--- config.mk ---
export PLATFORM = asap7
export DESIGN_NAME = alu_sequencer_flat
export DESIGN_NICKNAME = d
export VERILOG_FILES = /design/src/rtl/alu_sequencer_if.sv /design/src/rtl/alu_sequencer.sv /design/src/flat_wrapper.sv
export SDC_FILE = /design/constraint.sdc
export NUM_CORES = 1
export LEC_CHECK = 0
export BUFFER_PORTS_ARGS = -buffer_cell BUFx2_ASAP7_75t_R
export CORE_MARGIN = 3
export CORE_UTILIZATION = 52
export CORNER = BC
export DETAILED_ROUTE_END_ITERATION = 12
export GPL_ROUTABILITY_DRIVEN = 0
export PLACE_DENSITY = 0.86
export SETUP_SLACK_MARGIN = 15.0
export SLEW_MARGIN = 20
export SYNTH_ARGS = -nofsm -noshare
export SYNTH_HDL_FRONTEND = slang
export SYNTH_SLANG_ARGS = --single-unit
--- constraint.sdc ---
# times in ps, capacitances in fF
create_clock -name clk -period 230 [get_ports clk]
set_clock_uncertainty 20 [all_clocks]
set_input_delay 23 -clock clk [delete_from_list [all_inputs] [get_ports clk]]
set_output_delay 23 -clock clk [all_outputs]
set_load 1 [all_outputs]
--- src/rtl/alu_sequencer_if.sv ---
// ----------------------------------------------------------------------------
// alu_sequencer_if
// Groups every non-clock/reset signal of alu_sequencer into one bundle.
//   Decoder handshake : op_valid, op_ready, opcode, imm
//   Register file     : reg_raddr, reg_rdata, hl
//   Memory read port  : mem_req, mem_addr, mem_ack, mem_rdata
//   ALU side          : alu_op1, alu_op2, alu_cmd, alu_result, alu_z/h/c
//   Status            : a_q, f_q, done, err, state_dbg (FSM state for checkers)
//   Optional (ALU_SEQ_A_WRITE_EN): a_we, a_wdata
// Handshake: a transfer happens on a rising edge where op_valid && op_ready;
// op_ready depends only on sequencer state, never on op_valid.
// modport slave  : the sequencer itself.
// modport master : the surrounding environment (decoder, regfile, bus, ALU).
// ----------------------------------------------------------------------------
interface alu_sequencer_if;
  logic        op_valid;
  logic        op_ready;
  logic [7:0]  opcode;
  logic [7:0]  imm;
  logic [2:0]  reg_raddr;
  logic [7:0]  reg_rdata;
  logic [15:0] hl;
  logic        mem_req;
  logic [15:0] mem_addr;
  logic        mem_ack;
  logic [7:0]  mem_rdata;
  logic [7:0]  alu_op1;
  logic [7:0]  alu_op2;
  logic [2:0]  alu_cmd;
  logic [7:0]  alu_result;
  logic        alu_z;
  logic        alu_h;
  logic        alu_c;
  logic [7:0]  a_q;
  logic [7:0]  f_q;
  logic        done;
  logic        err;
  logic [1:0]  state_dbg;
`ifdef ALU_SEQ_A_WRITE_EN
  logic        a_we;
  logic [7:0]  a_wdata;
`endif

  modport slave (
`ifdef ALU_SEQ_A_WRITE_EN
    input  a_we, a_wdata,
`endif
    input  op_valid, opcode, imm, reg_rdata, hl, mem_ack, mem_rdata,
           alu_result, alu_z, alu_h, alu_c,
    output op_ready, reg_raddr, mem_req, mem_addr, alu_op1, alu_op2, alu_cmd,
           a_q, f_q, done, err, state_dbg
  );

  modport master (
`ifdef ALU_SEQ_A_WRITE_EN
    output a_we, a_wdata,
`endif
    output op_valid, opcode, imm, reg_rdata, hl, mem_ack, mem_rdata,
           alu_result, alu_z, alu_h, alu_c,
    input  op_ready, reg_raddr, mem_req, mem_addr, alu_op1, alu_op2, alu_cmd,
           a_q, f_q, done, err, state_dbg
  );
endinterface

--- src/rtl/alu_sequencer.sv ---
// ----------------------------------------------------------------------------
// alu_sequencer
// Control stage in front of the 8-bit GB ALU. Accepts a decoded ALU opcode
// (0x80-0xBF register/(HL) source, 0xC6-0xFE immediate), gathers the operand,
// drives the ALU, then writes the result into A and the flags into F.
// Ports:
//   clk    - clock, all state on the rising edge
//   rst_n  - synchronous active-low reset
//   bus    - alu_sequencer_if.slave (handshake, regfile, memory, ALU, status)
// Parameters: A_RESET, F_RESET (post-boot A/F), MEM_TIMEOUT (0 = wait forever).
// Optional feature macro ALU_SEQ_A_WRITE_EN: a_we/a_wdata load A while IDLE.
// FSM: IDLE -> [FETCH] -> EXEC -> WB -> IDLE, FETCH only for the (HL) source.
// ----------------------------------------------------------------------------
module alu_sequencer #(
  parameter logic [7:0] A_RESET     = 8'h01,
  parameter logic [7:0] F_RESET     = 8'hB0,
  parameter int         MEM_TIMEOUT = 16
) (
  input  logic          clk,
  input  logic          rst_n,
  alu_sequencer_if.slave bus
);

  typedef enum logic [1:0] {
    S_IDLE  = 2'd0,
    S_FETCH = 2'd1,
    S_EXEC  = 2'd2,
    S_WB    = 2'd3
  } state_e;

  localparam int CW = (MEM_TIMEOUT > 1) ? $clog2(MEM_TIMEOUT + 1) : 1;

  localparam logic [2:0] CMD_SUB = 3'b010;
  localparam logic [2:0] CMD_SBC = 3'b011;
  localparam logic [2:0] CMD_AND = 3'b100;
  localparam logic [2:0] CMD_CP  = 3'b111;

  state_e          state_q, state_d;
  logic [7:0]      acc_q, acc_d;
  logic [7:0]      flg_q, flg_d;
  logic [2:0]      cmd_q, cmd_d;
  logic [7:0]      opnd_q, opnd_d;
  logic [7:0]      res_q, res_d;
  logic [3:0]      rflg_q, rflg_d;   // {Z,N,H,C} captured in EXEC
  logic [CW-1:0]   cnt_q, cnt_d;
  logic            done_q, done_d;
  logic            err_q, err_d;
  logic [7:0]      hold_op1_q, hold_op1_d;
  logic [7:0]      hold_op2_q, hold_op2_d;
  logic [2:0]      hold_cmd_q, hold_cmd_d;

  // Opcode decode
  logic is_alu_reg, is_imm, src_hl, src_a;
  assign is_alu_reg = (bus.opcode[7:6] == 2'b10);
  assign is_imm     = (bus.opcode[7:6] == 2'b11) && (bus.opcode[2:0] == 3'b110);
  assign src_hl     = is_alu_reg && (bus.opcode[2:0] == 3'b110);
  assign src_a      = is_alu_reg && (bus.opcode[2:0] == 3'b111);

  // Flag shaping for the command held in cmd_q
  logic logic_op, flag_n, flag_h, flag_c;
  assign logic_op = cmd_q[2] && (cmd_q != CMD_CP);   // AND / XOR / OR
  assign flag_n   = (cmd_q == CMD_SUB) || (cmd_q == CMD_SBC) || (cmd_q == CMD_CP);
  assign flag_h   = (cmd_q == CMD_AND) ? 1'b1 : (logic_op ? 1'b0 : bus.alu_h);
  assign flag_c   = logic_op ? 1'b0 : bus.alu_c;

  always_comb begin
    state_d    = state_q;
    acc_d      = acc_q;
    flg_d      = flg_q;
    cmd_d      = cmd_q;
    opnd_d     = opnd_q;
    res_d      = res_q;
    rflg_d     = rflg_q;
    cnt_d      = cnt_q;
    done_d     = 1'b0;
    err_d      = 1'b0;
    hold_op1_d = hold_op1_q;
    hold_op2_d = hold_op2_q;
    hold_cmd_d = hold_cmd_q;

    case (state_q)
      S_IDLE: begin
`ifdef ALU_SEQ_A_WRITE_EN
        // opnd_d below still sees the old acc_q, so an accepted op with
        // src=A uses A from before this load.
        if (bus.a_we) acc_d = bus.a_wdata;
`endif
        if (bus.op_valid) begin
          cmd_d = bus.opcode[5:3];
          if (is_imm) begin
            opnd_d  = bus.imm;
            state_d = S_EXEC;
          end else if (src_hl) begin
            cnt_d   = '0;
            state_d = S_FETCH;
          end else if (src_a) begin
            opnd_d  = acc_q;
            state_d = S_EXEC;
          end else if (is_alu_reg) begin
            opnd_d  = bus.reg_rdata;
            state_d = S_EXEC;
          end else begin
            // Illegal opcode: consumed, reported, no architectural change
            err_d = 1'b1;
          end
        end
      end

      S_FETCH: begin
        if (bus.mem_ack) begin
          opnd_d  = bus.mem_rdata;
          cnt_d   = '0;
          state_d = S_EXEC;
        end else if ((MEM_TIMEOUT != 0) && (cnt_q == CW'(MEM_TIMEOUT - 1))) begin
          // This non-ack cycle brings the count to MEM_TIMEOUT
          cnt_d   = '0;
          err_d   = 1'b1;
          state_d = S_IDLE;
        end else begin
          cnt_d = cnt_q + 1'b1;
        end
      end

      S_EXEC: begin
        res_d      = bus.alu_result;
        rflg_d     = {bus.alu_z, flag_n, flag_h, flag_c};
        hold_op1_d = acc_q;
        hold_op2_d = opnd_q;
        hold_cmd_d = cmd_q;
        state_d    = S_WB;
      end

      S_WB: begin
        if (cmd_q != CMD_CP) acc_d = res_q;
        flg_d   = {rflg_q, 4'b0000};
        done_d  = 1'b1;
        state_d = S_IDLE;
      end

      default: state_d = S_IDLE;
    endcase
  end

  always_ff @(posedge clk) begin
    if (!rst_n) begin
      state_q    <= S_IDLE;
      acc_q      <= A_RESET;
      flg_q      <= F_RESET;
      cmd_q      <= 3'b000;
      opnd_q     <= 8'h00;
      res_q      <= 8'h00;
      rflg_q     <= 4'h0;
      cnt_q      <= '0;
      done_q     <= 1'b0;
      err_q      <= 1'b0;
      hold_op1_q <= 8'h00;
      hold_op2_q <= 8'h00;
      hold_cmd_q <= 3'b000;
    end else begin
      state_q    <= state_d;
      acc_q      <= acc_d;
      flg_q      <= flg_d;
      cmd_q      <= cmd_d;
      opnd_q     <= opnd_d;
      res_q      <= res_d;
      rflg_q     <= rflg_d;
      cnt_q      <= cnt_d;
      done_q     <= done_d;
      err_q      <= err_d;
      hold_op1_q <= hold_op1_d;
      hold_op2_q <= hold_op2_d;
      hold_cmd_q <= hold_cmd_d;
    end
  end

  assign bus.op_ready  = (state_q == S_IDLE);
  assign bus.reg_raddr = (state_q == S_IDLE) ? bus.opcode[2:0] : 3'b000;
  assign bus.mem_req   = (state_q == S_FETCH);
  assign bus.mem_addr  = (state_q == S_FETCH) ? bus.hl : 16'h0000;
  // Outside EXEC the ALU inputs replay the last EXEC values
  assign bus.alu_op1   = (state_q == S_EXEC) ? acc_q  : hold_op1_q;
  assign bus.alu_op2   = (state_q == S_EXEC) ? opnd_q : hold_op2_q;
  assign bus.alu_cmd   = (state_q == S_EXEC) ? cmd_q  : hold_cmd_q;
  assign bus.a_q       = acc_q;
  assign bus.f_q       = flg_q;
  assign bus.done      = done_q;
  assign bus.err       = err_q;
  assign bus.state_dbg = state_q;

endmodule
--- src/flat_wrapper.sv ---
// flat-port wrapper written by rule: the top's interface ports become plain ports
module alu_sequencer_flat 
#(
  parameter logic [7:0] A_RESET     = 8'h01,
  parameter logic [7:0] F_RESET     = 8'hB0,
  parameter int         MEM_TIMEOUT = 16
)
  (clk, rst_n, bus_op_valid, bus_opcode, bus_imm, bus_reg_rdata, bus_hl, bus_mem_ack, bus_mem_rdata, bus_alu_result, bus_alu_z, bus_alu_h, bus_alu_c, bus_op_ready, bus_reg_raddr, bus_mem_req, bus_mem_addr, bus_alu_op1, bus_alu_op2, bus_alu_cmd, bus_a_q, bus_f_q, bus_done, bus_err, bus_state_dbg);
  alu_sequencer_if bus_i ();
  input  logic clk;
  input  logic rst_n;
  input wire logic [$bits(bus_i.op_valid)-1:0] bus_op_valid;
  input wire logic [$bits(bus_i.opcode)-1:0] bus_opcode;
  input wire logic [$bits(bus_i.imm)-1:0] bus_imm;
  input wire logic [$bits(bus_i.reg_rdata)-1:0] bus_reg_rdata;
  input wire logic [$bits(bus_i.hl)-1:0] bus_hl;
  input wire logic [$bits(bus_i.mem_ack)-1:0] bus_mem_ack;
  input wire logic [$bits(bus_i.mem_rdata)-1:0] bus_mem_rdata;
  input wire logic [$bits(bus_i.alu_result)-1:0] bus_alu_result;
  input wire logic [$bits(bus_i.alu_z)-1:0] bus_alu_z;
  input wire logic [$bits(bus_i.alu_h)-1:0] bus_alu_h;
  input wire logic [$bits(bus_i.alu_c)-1:0] bus_alu_c;
  output wire logic [$bits(bus_i.op_ready)-1:0] bus_op_ready;
  output wire logic [$bits(bus_i.reg_raddr)-1:0] bus_reg_raddr;
  output wire logic [$bits(bus_i.mem_req)-1:0] bus_mem_req;
  output wire logic [$bits(bus_i.mem_addr)-1:0] bus_mem_addr;
  output wire logic [$bits(bus_i.alu_op1)-1:0] bus_alu_op1;
  output wire logic [$bits(bus_i.alu_op2)-1:0] bus_alu_op2;
  output wire logic [$bits(bus_i.alu_cmd)-1:0] bus_alu_cmd;
  output wire logic [$bits(bus_i.a_q)-1:0] bus_a_q;
  output wire logic [$bits(bus_i.f_q)-1:0] bus_f_q;
  output wire logic [$bits(bus_i.done)-1:0] bus_done;
  output wire logic [$bits(bus_i.err)-1:0] bus_err;
  output wire logic [$bits(bus_i.state_dbg)-1:0] bus_state_dbg;
  assign bus_i.op_valid = bus_op_valid;
  assign bus_i.opcode = bus_opcode;
  assign bus_i.imm = bus_imm;
  assign bus_i.reg_rdata = bus_reg_rdata;
  assign bus_i.hl = bus_hl;
  assign bus_i.mem_ack = bus_mem_ack;
  assign bus_i.mem_rdata = bus_mem_rdata;
  assign bus_i.alu_result = bus_alu_result;
  assign bus_i.alu_z = bus_alu_z;
  assign bus_i.alu_h = bus_alu_h;
  assign bus_i.alu_c = bus_alu_c;
  assign bus_op_ready = bus_i.op_ready;
  assign bus_reg_raddr = bus_i.reg_raddr;
  assign bus_mem_req = bus_i.mem_req;
  assign bus_mem_addr = bus_i.mem_addr;
  assign bus_alu_op1 = bus_i.alu_op1;
  assign bus_alu_op2 = bus_i.alu_op2;
  assign bus_alu_cmd = bus_i.alu_cmd;
  assign bus_a_q = bus_i.a_q;
  assign bus_f_q = bus_i.f_q;
  assign bus_done = bus_i.done;
  assign bus_err = bus_i.err;
  assign bus_state_dbg = bus_i.state_dbg;
  alu_sequencer #(.A_RESET(A_RESET), .F_RESET(F_RESET), .MEM_TIMEOUT(MEM_TIMEOUT)) u_core (.clk(clk), .rst_n(rst_n), .bus(bus_i));
endmodule
Word level (Yosys, flattened, before mapping):

Index checks and enable logic that the tools add are counted.

* flip-flop bits (word level): 63
* input port bits: 63
* output and inout port bits: 60

* add/subtract/negate cells: 1
* equal/unequal tests: 21
* multiplexer cells: 38
* reduce and logical (&&, ||, !) cells: 13

Operators by type and width (number)
* $mux 8: 8
* $mux 5: 5
* $mux 16: 1
* $pmux 8 s2: 1
* $mux 2: 7
* $eq 3x3->1 const B: 4
* $mux 1: 11
* $pmux 5 s2: 1
* $eq 2x2->1 const B: 4
* $pmux 2 s4: 1
* $eq 3x2->1 const B: 2
* $mux 3: 2
* $ne 2x2->1 const B: 3
* $ne 3x2->1 const B: 2
* $add 5x1->5 const B: 1
* $eq 5x4->1 const B: 1
* $ne 5x1->1 const B: 1
* $reduce_and 5->1: 1
* $logic_and 1x1->1: 4
* $ne 4x1->1 const B: 1
* $reduce_and 2->1: 2
* $reduce_and 4->1: 1
* $ne 3x3->1 const B: 1
* $reduce_and 3->1: 1
* other kinds (6): 7

Logic depth before layout (Yosys ltp):

Gate-level depths: netlist (run 1).

* depth in word-level cells: 7
* depth in mapped cells: 7

Worst setup path after synthesis (run 1):

No wires, ideal clock.

* path type: register to register
* from: register u_core.state_q[1], in the netlist u_core.bus.state_dbg[1]
* to: register u_core.opnd_q[6]
* arrival time: 167.9 ps
* setup slack: 32.0 ps
* cell stages (with the launch flop): 8
* path buffers: 2
* period minus slack after synthesis: 198.0 ps
* path through: DFFHQNx1 > BUFx6f > AND4x1 > INVx1 > OA33x2 > BUFx6f > AO21x1 > OA211x2

* longest elaborated chain between the ends: 3

RTL lines
* start, declared: RTL line alu_sequencer.sv:38 `state_e state_q, state_d;`
* start signal, assigned: RTL line alu_sequencer.sv:160 `state_q <= state_d;`
* $logic_not 2->1 or $eq 2x1->1 (tied branches): RTL line alu_sequencer.sv:81 `case (state_q)`
* $ne 4x1->1 (no source line) (tied with other cells)
* $reduce_and 5->1 (no source line)
* end signal, assigned: RTL line alu_sequencer.sv:164 `opnd_q <= opnd_d;`
* end, declared: RTL line alu_sequencer.sv:42 `logic [7:0] opnd_q, opnd_d;`

Several ways; a longest one is shown, not always the timed one.
A chain may end at the register's enable or synchronous reset.

Worst setup path in the final report (run 1):

* from: register u_core.state_q[0], in the netlist u_core.bus.state_dbg[0]
* to: output port bus_alu_op1[2]

* longest elaborated chain between the ends: 2

RTL lines
* $eq 2x2->1: RTL line alu_sequencer.sv:181 `assign bus.alu_op1 = (state_q == S_EXEC) ? acc_q : hold_op1_q;`
* $mux 8: RTL line alu_sequencer.sv:181
* end, declared: RTL line flat_wrapper.sv:27 `output wire logic [$bits(bus_i.alu_op1)-1:0] bus_alu_op1;`

No other way between the ends.

==> results of run 1 <==
## state kept, by name, summed over array words and instances (netlist names)
register and count:
u_core.bus.a_q 8, u_core.bus.done 1, u_core.bus.err 1, u_core.bus.f_q 4, u_core.bus.state_dbg 2, u_core.cmd_q 3, u_core.cnt_q 5, u_core.hold_cmd_q 3
u_core.hold_op1_q 8, u_core.hold_op2_q 8, u_core.opnd_q 8, u_core.res_q 8, u_core.rflg_q 4
## worst register-to-register path, delay by kind of cell (launching register included)
family                 cells  stage delay [ps]
buffers and inverters      4               62
DFF                        1               46
and+or+nand+nor            1               23
AOI/OAI and AO/OA          3               70
## cell type report
cell class                 instances  area [um2]  area share, %
tie                                4       0.175          0.269
sequential                        63        18.4           28.3
multi-input combinational        236        24.0           37.0
clock inverter                     3       0.292          0.449
inverter                          41        1.94           2.99
tap                               66        1.92           2.96
clock buffer                      13        2.00           3.08
timing repair buffer             193        16.2           25.0
## placed cells by master, fill, tap and decap left out, types with 2 or more instances in the layout
cell type / instances
INVx6: 2
INVx1: 36
NOR2x1: 5
OAI21x1: 3
OR3x1: 11
BUFx3: 49
TIELOx1: 4
INVx2: 3
BUFx12: 2
INVx3: 2
AO21x1: 27
OR5x1: 2
BUFx12f: 4
BUFx6f: 9
AO221x1: 10
AND3x1: 37
OA211x2: 40
OA21x2: 12
NAND2x2: 6
BUFx24: 2
NAND2x1: 23
AND4x1: 5
AOI21x1: 11
BUFx2: 139
AND2x2: 35
DFFHQNx1: 63
## metrics by stage
stage	power, mW	instance area (um2)
floorplan	0.601	46.2
global placement	0.658	55.4
detailed placement	0.661	55.4
CTS	1.08	62.6
global route	1.13	64.9
finish	1.10	64.9
## repair_timing
| action | CTS | global route |
|---|---|---|
| endpoints found under the setup margin | 37 | 55 |
| cloned | 4 | 3 |
| setup buffers | 5 | 7 |
| hold endpoints to repair | 29 | 0 |
| pin swaps | 1 | 13 |
| gates resized for setup | 18 | 58 |
| hold buffers | 48 | 0 |
## worst max path at each step
| stage | end | slack [ps] | cells after the start |
|---|---|---|---|
| after floorplan | u_core.opnd_q[6] | 32 | 7 |
| after global placement | u_core.opnd_q[6] | 31 | 5 |
| after detailed placement | u_core.opnd_q[5] | 28 | 5 |
| after CTS | bus_alu_op1[0] | 4 | 6 |
| after global routing | bus_alu_op1[2] | -6 | 6 |
| final | bus_alu_op1[2] | 2 | 6 |
## where the power goes
group / internal, mW / switching [mW] / total [mW]
Combinational: 0.137 / 0.100 / 0.237
Sequential: 0.443 / 0.0136 / 0.457
Clock: 0.236 / 0.173 / 0.409
Total: 0.817 / 0.287 / 1.10
## cells by family after synthesis
family | count (synthesis)
AOI/OAI and AO/OA | 107
other | 1
buffers and inverters | 69
and+or+nand+nor | 129
DFF | 63
## per-layer routing
| layer | global-route usage [%] | part of all wire (%) | vias to the layer above |
|---|---|---|---|
| M7 | 0 | 0 | - |
| M5 | 3.56 | 7.2 | 2 |
| M6 | 0 | 0 | 0 |
| M1 | - | - | 1638 |
| M2 | 11.9 | 31 | 2218 |
| M4 | 5.92 | 18 | 77 |
| M3 | 12.4 | 44 | 372 |
==> flow_metrics.py, run 1 <==
metrics = {
    "outcome": {
        "outcome": "finished, final reports clean",
    },
    "detailed_routing": {
        "m4WireLength_um": 270,
        "viasPerCell": 6.96,
        "route.m3.wl_um": 649,
        "route.detailed.drc": 0,
        "drtIter0Drc": 153,
        "wl_m2_um": 453,
        "dr.pass1.iters": 4,
        "vias": 4307,
        "avgRoutedWirePerCell_um": 2.39,
        "ant_nets": 0,
        "wirelength_um": 1480,
    },
    "placement": {
        "dp_cells": 536,
        "io_buffer_count": 118,
        "pre_cts_slack_ps": 27.9,
        "dp_hpwl_um": 1060,
    },
    "critical_path": {
        "critical_path.top_delay_family": "buffers and inverters",
        "crit_arrival_ps": 185,
        "startpoint_type": "register",
        "crit_slowest_cell": "DFFHQNx1",
        "worstReg2RegStart": "u_core.bus.state_dbg[1]",
        "crit_type": "reg2out",
        "crit_required_ps": 187,
        "path_cells": "BUFx6f, NAND2x2, BUFx12f, NAND2x1, OA21x2, BUFx2",
        "endpoint_kind": "output port",
        "rr_worst_depth": 8,
        "r2r_end": "u_core.opnd_q[2]",
        "cp-startpoint": "u_core.bus.state_dbg[0]",
        "critPathMaxFanout": 8,
        "path_buf_inv": 3,
        "max_stage_delay_ps": 47,
        "r2r_slack_ps": 9,
    },
    "synthesis": {
        "yosys.area.top_type": "DFFHQNx1",
        "yosys.area_share.simple_pct": 25.1,
        "yosys_most_used_dff": "DFFHQNx1",
        "synthArstFlopShare_pct": 0,
        "yosysMostFrequentCell": "DFFHQNx1",
        "synth-xor-area-share_pct": 0,
        "syn_area_per_cell_um2": 0.125,
        "synth.top_cell.area_share_pct": 39.9,
        "syn_inst": 369,
        "ys_seq_elements": 63,
        "synth_compound_area_share_pct": 26.2,
        "ys_types": 27,
        "yosysSeqAreaShare_pct": 39.9,
        "synth_comb_area_leader": "compound AO/OA/AOI/OAI gates",
        "netlist_area_um2": 46.0,
        "synth_fa_ha_area_share_pct": 0,
        "synth.top_cells.by_count": "63 x DFFHQNx1, 40 x OA211x2, 38 x INVx1",
        "synthTopCellsByArea": "DFFHQNx1 40%, OA211x2 10%, AND3x1 7.0%",
        "yosys_warnings": 1,
    },
    "floorplanning": {
        "io_pins": 123,
        "die_area_um2": 237,
        "core_area_um2": 83.2,
        "rows": 33,
        "die_w_um": 15.4,
        "start_util_pct": 55.3,
        "die_height_um": 15.4,
    },
    "pwr": {
        "p_leak_nw": 46.1,
        "ir_worst_vdd_mv": 9.24,
        "power_density_nw_per_um2": 17000,
    },
    "clock_tree": {
        "cts_max_path_buffers": 2,
        "clk_latency_ps": 46,
        "ctsHtreeMaxLevel": 3,
        "cts_sinks": 63,
        "tritoncts": "done",
        "cts_buffers": 9,
        "root_buffer": "BUFx2",
        "clk_pin_slew_ps": 28,
    },
    "sta": {
        "rsz0062_at_grt": "true",
        "timing.hold.ws_ps": 3.10,
        "setup_violations": 0,
        "period_share_pct": 98.9,
        "relSlewSlack_pct": 59.0,
        "drv_slew": 0,
        "tightest_slew_ps": 131,
        "setup-tns-final_ps": 0,
        "finalWorstSetupSlack_ps": 2.47,
        "hold_viol": 0,
        "period_needed_ps": 228,
        "max_freq_mhz": 4400,
    },
    "finish": {
        "utilization_pct": 78.0,
        "drive_above_1_share_pct": 56.4,
        "final_cells": 619,
        "nets": 611,
        "syn_to_final_growth_pct": 41.1,
        "num_antenna_cells": 0,
        "fillers": 375,
    },
    "global_routing": {
        "track_usage_pct": 6.83,
        "grt_pass1_vias": 3967,
        "grt_max_degree": 66,
        "grt_overflow": 0,
        "grt_pass1_wl_um": 2090,
    },
    "worst_hold_path": {
        "hold_depth": 5,
        "holdCritStartpoint": "bus_alu_c",
        "hold_end": "u_core.rflg_q[0]",
        "hold_path_class": "in2reg",
    },
    "job": {
        "drv_cap": 0,
    },
}
(Power assumes the default switching activity.)
==> inputs of run 2 (changes only) <==
--- a/config.mk
+++ b/config.mk
@@ -6,6 +6,7 @@
 export NUM_CORES = 1
 export LEC_CHECK = 0
 export BUFFER_PORTS_ARGS = -buffer_cell BUFx2_ASAP7_75t_R
+export CORE_ASPECT_RATIO = 1.2
 export CORE_MARGIN = 3
 export CORE_UTILIZATION = 52
 export CORNER = BC
==> run 2 against run 1 <==
The run now ends with setup timing unresolved. Wire length increased by 2.8%. Critical path type unchanged. Worst hold slack worse by 0.34 ps. Cell count is 2.4% higher. Power decreased by 4.7%.
==> flow_metrics.py, run 2 (synthesis gave the netlist of run 1 again) <==
metrics = {
    "placement": {
        "dp_hpwl_um": 1050,
        "dp_cells": 545,
        "pre_cts_slack_ps": 17.5,
        "io_buffer_count": 118,
    },
    "floorplanning": {
        "core_area_um2": 85.2,
        "die_area_um2": 238,
        "io_pins": 123,
        "die_height_um": 16.3,
        "start_util_pct": 54.0,
        "die_w_um": 14.6,
        "rows": 37,
    },
    "clock_tree": {
        "root_buffer": "BUFx2",
        "ctsHtreeMaxLevel": 3,
        "cts_max_path_buffers": 2,
        "clk_latency_ps": 47,
        "clk_pin_slew_ps": 26,
        "tritoncts": "done",
        "cts_sinks": 63,
        "cts_buffers": 9,
    },
    "global_routing": {
        "grt_pass1_wl_um": 2160,
        "grt_pass1_vias": 4110,
        "track_usage_pct": 7.19,
        "grt_overflow": 0,
        "grt_max_degree": 56,
    },
    "critical_path": {
        "crit_type": "reg2out",
        "worstReg2RegStart": "u_core.bus.state_dbg[1]",
        "critPathMaxFanout": 15,
        "r2r_slack_ps": 2,
        "cp-startpoint": "u_core.bus.state_dbg[1]",
        "crit_arrival_ps": 195,
        "startpoint_type": "register",
        "endpoint_kind": "output port",
        "crit_required_ps": 187,
        "rr_worst_depth": 8,
    },
    "sta": {
        "period_needed_ps": 238,
        "setup-tns-final_ps": -49.5,
        "finalWorstSetupSlack_ps": -7.78,
        "drv_slew": 0,
        "relSlewSlack_pct": 55.8,
        "max_freq_mhz": 4210,
        "tightest_slew_ps": 141,
        "hold_viol": 0,
        "rsz0062_at_grt": "true",
        "setup_violations": 17,
        "period_share_pct": 103,
    },
    "finish": {
        "syn_to_final_growth_pct": 41.9,
        "mostFrequentLayoutCells": "152 x BUFx2, 63 x DFFHQNx1, 43 x BUFx3",
        "nets": 618,
        "mostFrequentLayoutCell": "BUFx2",
        "drive_above_1_share_pct": 57.9,
        "final_cells": 634,
        "num_antenna_cells": 0,
        "fillers": 372,
        "utilization_pct": 76.6,
    },
    "detailed_routing": {
        "wirelength_um": 1520,
        "ant_nets": 0,
        "vias": 4323,
        "drtIter0Drc": 111,
        "route.detailed.drc": 0,
        "avgRoutedWirePerCell_um": 2.40,
        "dr.pass1.iters": 4,
        "viasPerCell": 6.82,
    },
    "pwr": {
        "p_leak_nw": 45.9,
        "power_density_nw_per_um2": 16100,
        "ir_worst_vdd_mv": 5.60,
        "p_total_mw": 1.05,
    },
    "outcome": {
        "violations": "setup timing",
        "outcome": "finished, violations left",
    },
    "worst_hold_path": {
        "holdCritStartpoint": "bus_mem_rdata[7]",
        "hold_path_class": "in2reg",
        "hold_depth": 4,
    },
    "job": {
        "drv_cap": 0,
    },
}
## run 2: changes by cell type in the layout (fill, tap and decap cells not counted), sizes merged
cell	delta
INV	-1
BUF	+8
## run 2: area by class of cell
type	count	area (um2)	area share (%)
Inverter	41	1.88	2.88
Sequential cell	63	18.4	28.1
Timing Repair Buffer	200	16.5	25.3
Clock inverter	2	0.190	0.290
Clock buffer	14	1.75	2.68
Tie cell	4	0.175	0.268
Tap cell	74	2.16	3.30
Multi-Input combinational cell	236	24.3	37.2
## run 2: what timing repair did
action / CTS / global route
cloned: 5 / 2
pin swaps: 0 / 12
hold buffers: 48 / 3
setup buffers: 11 / 4
gates resized for setup: 28 / 43
setup endpoints to repair: 41 / 59
endpoints found under the hold margin: 25 / 3
## run 2: path summary, 6_finish.rpt
| path | to |
|---|---|
| max | bus_alu_op1[7] |
| min | u_core.opnd_q[7] |
| max reg2reg | u_core.opnd_q[1] |
| min reg2reg | u_core.bus.f_q[5] |
## run 2: per-layer routing
layer	vias to the layer above	wire [um]	GRT usage [%]
M2	2253	413	11.5
M3	334	706	13.4
M4	78	283	7.04
M7	-	0	0
M5	4	117	3.87
M1	1652	-	-
M6	2	0	0
## run 2: critical path: stages, from the launching register on
cell	delay (ps)
DFFHQNx1	52
INVx2	14
NAND2x2	19
BUFx6f	23
OA21x2	20
BUFx2	14
## run 2: per-stage QoR
step	hold WS [ps]	area, um2
floorplan	14.1	46.2
global placement	24.1	55.6
detailed placement	24.8	55.6
CTS	0.0363	63.4
global route	0.130	65.3
finish	2.76	65.3
## run 2: power by group
part	switching [mW]	leakage (nW)	internal (mW)	total [mW]
logic	0.103	34.2	0.138	0.241
clock network	0.163	1.58	0.190	0.353
registers	0.0143	10.2	0.443	0.457
total	0.280	45.9	0.771	1.05
==> inputs of run 3 (changes only) <==
--- a/config.mk
+++ b/config.mk
@@ -7,13 +7,14 @@
 export LEC_CHECK = 0
 export BUFFER_PORTS_ARGS = -buffer_cell BUFx2_ASAP7_75t_R
 export CORE_ASPECT_RATIO = 1.2
-export CORE_MARGIN = 3
+export CORE_MARGIN = 0.75
 export CORE_UTILIZATION = 52
 export CORNER = BC
 export DETAILED_ROUTE_END_ITERATION = 12
 export GPL_ROUTABILITY_DRIVEN = 0
 export PLACE_DENSITY = 0.86
 export SETUP_SLACK_MARGIN = 15.0
+export SKIP_LAST_GASP = 1
 export SLEW_MARGIN = 20
 export SYNTH_ARGS = -nofsm -noshare
 export SYNTH_HDL_FRONTEND = slang
==> run 3 against run 2 <==
Power shrank 4.2%. The run now ends clean. Count of clock-buffer cells in the layout increased by 1. Register-to-register slack better by 13 ps. Cell count down 0.79%.
==> flow_metrics.py, run 3 (synthesis gave the netlist of run 1 again) <==
metrics = {
    "outcome": {
        "outcome": "finished, final reports clean",
    },
    "critical_path": {
        "worstReg2RegStart": "u_core.bus.state_dbg[1]",
        "crit_type": "reg2out",
        "max_stage_delay_ps": 47,
        "critPathMaxFanout": 8,
        "path_cells": "BUFx6f, NAND2x2, BUFx12f, NAND2x1, OA21x2, BUFx2",
        "endpoint_kind": "output port",
        "crit_arrival_ps": 183,
        "crit_required_ps": 187,
        "critical_path.top_delay_family": "buffers and inverters",
        "r2r_end": "u_core.opnd_q[0]",
        "startpoint_type": "register",
        "crit_slowest_cell": "DFFHQNx1",
        "path_buf_inv": 3,
        "rr_worst_depth": 8,
        "r2r_slack_ps": 15,
    },
    "clock_tree": {
        "clk_latency_ps": 45,
        "cts_sinks": 63,
        "cts_buffers": 9,
        "cts_max_path_buffers": 2,
        "clk_pin_slew_ps": 25,
        "tritoncts": "done",
        "ctsHtreeMaxLevel": 3,
        "root_buffer": "BUFx2",
    },
    "detailed_routing": {
        "viasPerCell": 6.65,
        "route.detailed.drc": 0,
        "wirelength_um": 1160,
        "vias": 4184,
        "ant_nets": 0,
        "avgRoutedWirePerCell_um": 1.84,
        "drtIter0Drc": 100,
        "dr.pass1.iters": 4,
    },
    "sta": {
        "max_freq_mhz": 4420,
        "tightest_slew_ps": 48.5,
        "relSlewSlack_pct": 84.9,
        "period_needed_ps": 226,
        "hold_viol": 0,
        "drv_slew": 0,
        "rsz0062_at_grt": "true",
        "setup_violations": 0,
        "period_share_pct": 98.3,
        "timing.hold.ws_ps": 2.95,
        "finalWorstSetupSlack_ps": 4.00,
    },
    "finish": {
        "mostFrequentLayoutCell": "BUFx2",
        "nets": 613,
        "final_area_um2": 64.2,
        "drive_above_1_share_pct": 56.0,
        "fillers": 417,
        "syn_to_final_growth_pct": 39.5,
        "num_antenna_cells": 0,
        "mostFrequentLayoutCells": "159 x BUFx2, 63 x DFFHQNx1, 40 x OA211x2",
    },
    "pwr": {
        "p_leak_nw": 44.7,
        "p_int_mw": 0.744,
        "p_comb_share_pct": 23.0,
        "power_switching_share_pct": 26.1,
        "ir_worst_vdd_mv": 5.47,
        "p_seq_share_pct": 45.2,
        "power_density_nw_per_um2": 15700,
        "p_total_mw": 1.01,
        "pwr-share-clk_pct": 31.8,
        "power.switching_mw": 0.263,
    },
    "worst_hold_path": {
        "hold_depth": 5,
        "hold_end": "u_core.bus.err",
        "hold_path_class": "in2reg",
        "holdCritStartpoint": "bus_opcode[7]",
    },
    "placement": {
        "placed_cell_area_um2": 55.7,
        "io_buffer_count": 118,
        "dp_hpwl_um": 778,
        "pre_cts_slack_ps": 26.5,
    },
    "global_routing": {
        "grt_pass1_vias": 3980,
        "track_usage_pct": 11.7,
        "grt_overflow": 0,
        "grt_max_degree": 34,
        "grt_pass1_wl_um": 1790,
    },
    "floorplanning": {
        "die_height_um": 11.8,
        "io_pins": 123,
        "rows": 37,
        "start_util_pct": 54.0,
        "die_area_um2": 119,
        "core_area_um2": 85.2,
        "die_w_um": 10.1,
    },
    "job": {
        "drv_cap": 0,
    },
}
run 3: cell types whose count changed in the layout (fill, tap and decap cells not counted), sizes merged:
cell and change:
INV -1, BUF -4
run 3: how the worst max path moves through the flow:
stage                       end               startpoint  slack [ps]  depth (start not counted)
2_1_floorplan  u_core.opnd_q[6]  u_core.bus.state_dbg[1]          32                          7
3_3_place_gp    u_core.cnt_q[2]  u_core.bus.state_dbg[0]          30                          6
3_5_place_dp    u_core.cnt_q[2]  u_core.bus.state_dbg[0]          27                          6
4_1_cts          bus_alu_op1[7]  u_core.bus.state_dbg[0]           6                          6
5_1_grt          bus_alu_op1[5]  u_core.bus.state_dbg[0]        -0.8                          6
6_report         bus_alu_op1[7]  u_core.bus.state_dbg[0]           4                          6
run 3: timing repair:
item | 4_1_cts | 5_1_grt
endpoints found under the setup margin | 37 | 54
hold buffers | 47 | 0
hold endpoints to repair | 35 | 0
cloned | 5 | 3
gates resized for setup | 20 | 39
setup buffers | 6 | 7
pin swaps | 1 | 4
run 3: metal layers:
| layer | GRT usage, % | wire length (um) |
|---|---|---|
| M2 | 24.0 | 376 |
| M3 | 24.0 | 578 |
| M4 | 5.13 | 145 |
| M5 | 3.96 | 54 |
| M6 | 0 | 0 |
| M7 | 0 | 0 |
run 3: area by class of cell:
type | instances | area [um2] | share of cell area (%)
Inverter | 41 | 1.94 | 3.02
Clock inverter | 1 | 0.0729 | 0.114
Timing Repair Buffer | 195 | 16.0 | 24.9
Multi-Input combinational cell | 236 | 23.8 | 37.1
Tie cell | 4 | 0.175 | 0.272
Sequential cell | 63 | 18.4 | 28.6
Tap cell | 74 | 2.16 | 3.36
Clock buffer | 15 | 1.66 | 2.59
run 3: worst reg2reg max path: stages, from the launching register on:
cell and delay, ps:
DFFHQNx1 45, BUFx3 20, AND4x1 23, INVx1 6, OA33x2 31, BUFx6f 18, AO21x1 17, OA211x2 21
BUFx2 14
run 3: power groups by stage:
stage | logic (mW) | clock network, mW | registers, mW
6_report | 0.231 | 0.320 | 0.455
5_1_grt | 0.241 | 0.331 | 0.457
4_1_cts | 0.215 | 0.320 | 0.455
3_5_place_dp | 0.186 | 0 | 0.472
3_3_place_gp | 0.184 | 0 | 0.472
2_1_floorplan | 0.130 | 0 | 0.471
run 3: per-stage QoR:
step | util (%) | TNS (ps) | cells
after floorplan | - | 0 | 372
after global placement | 65.3 | 0 | 545
after detailed placement | 65.3 | 0 | 545
after CTS | 73.2 | 0 | 619
after global routing | 75.4 | -2.18 | 629
final | 75.4 | 0 | 629
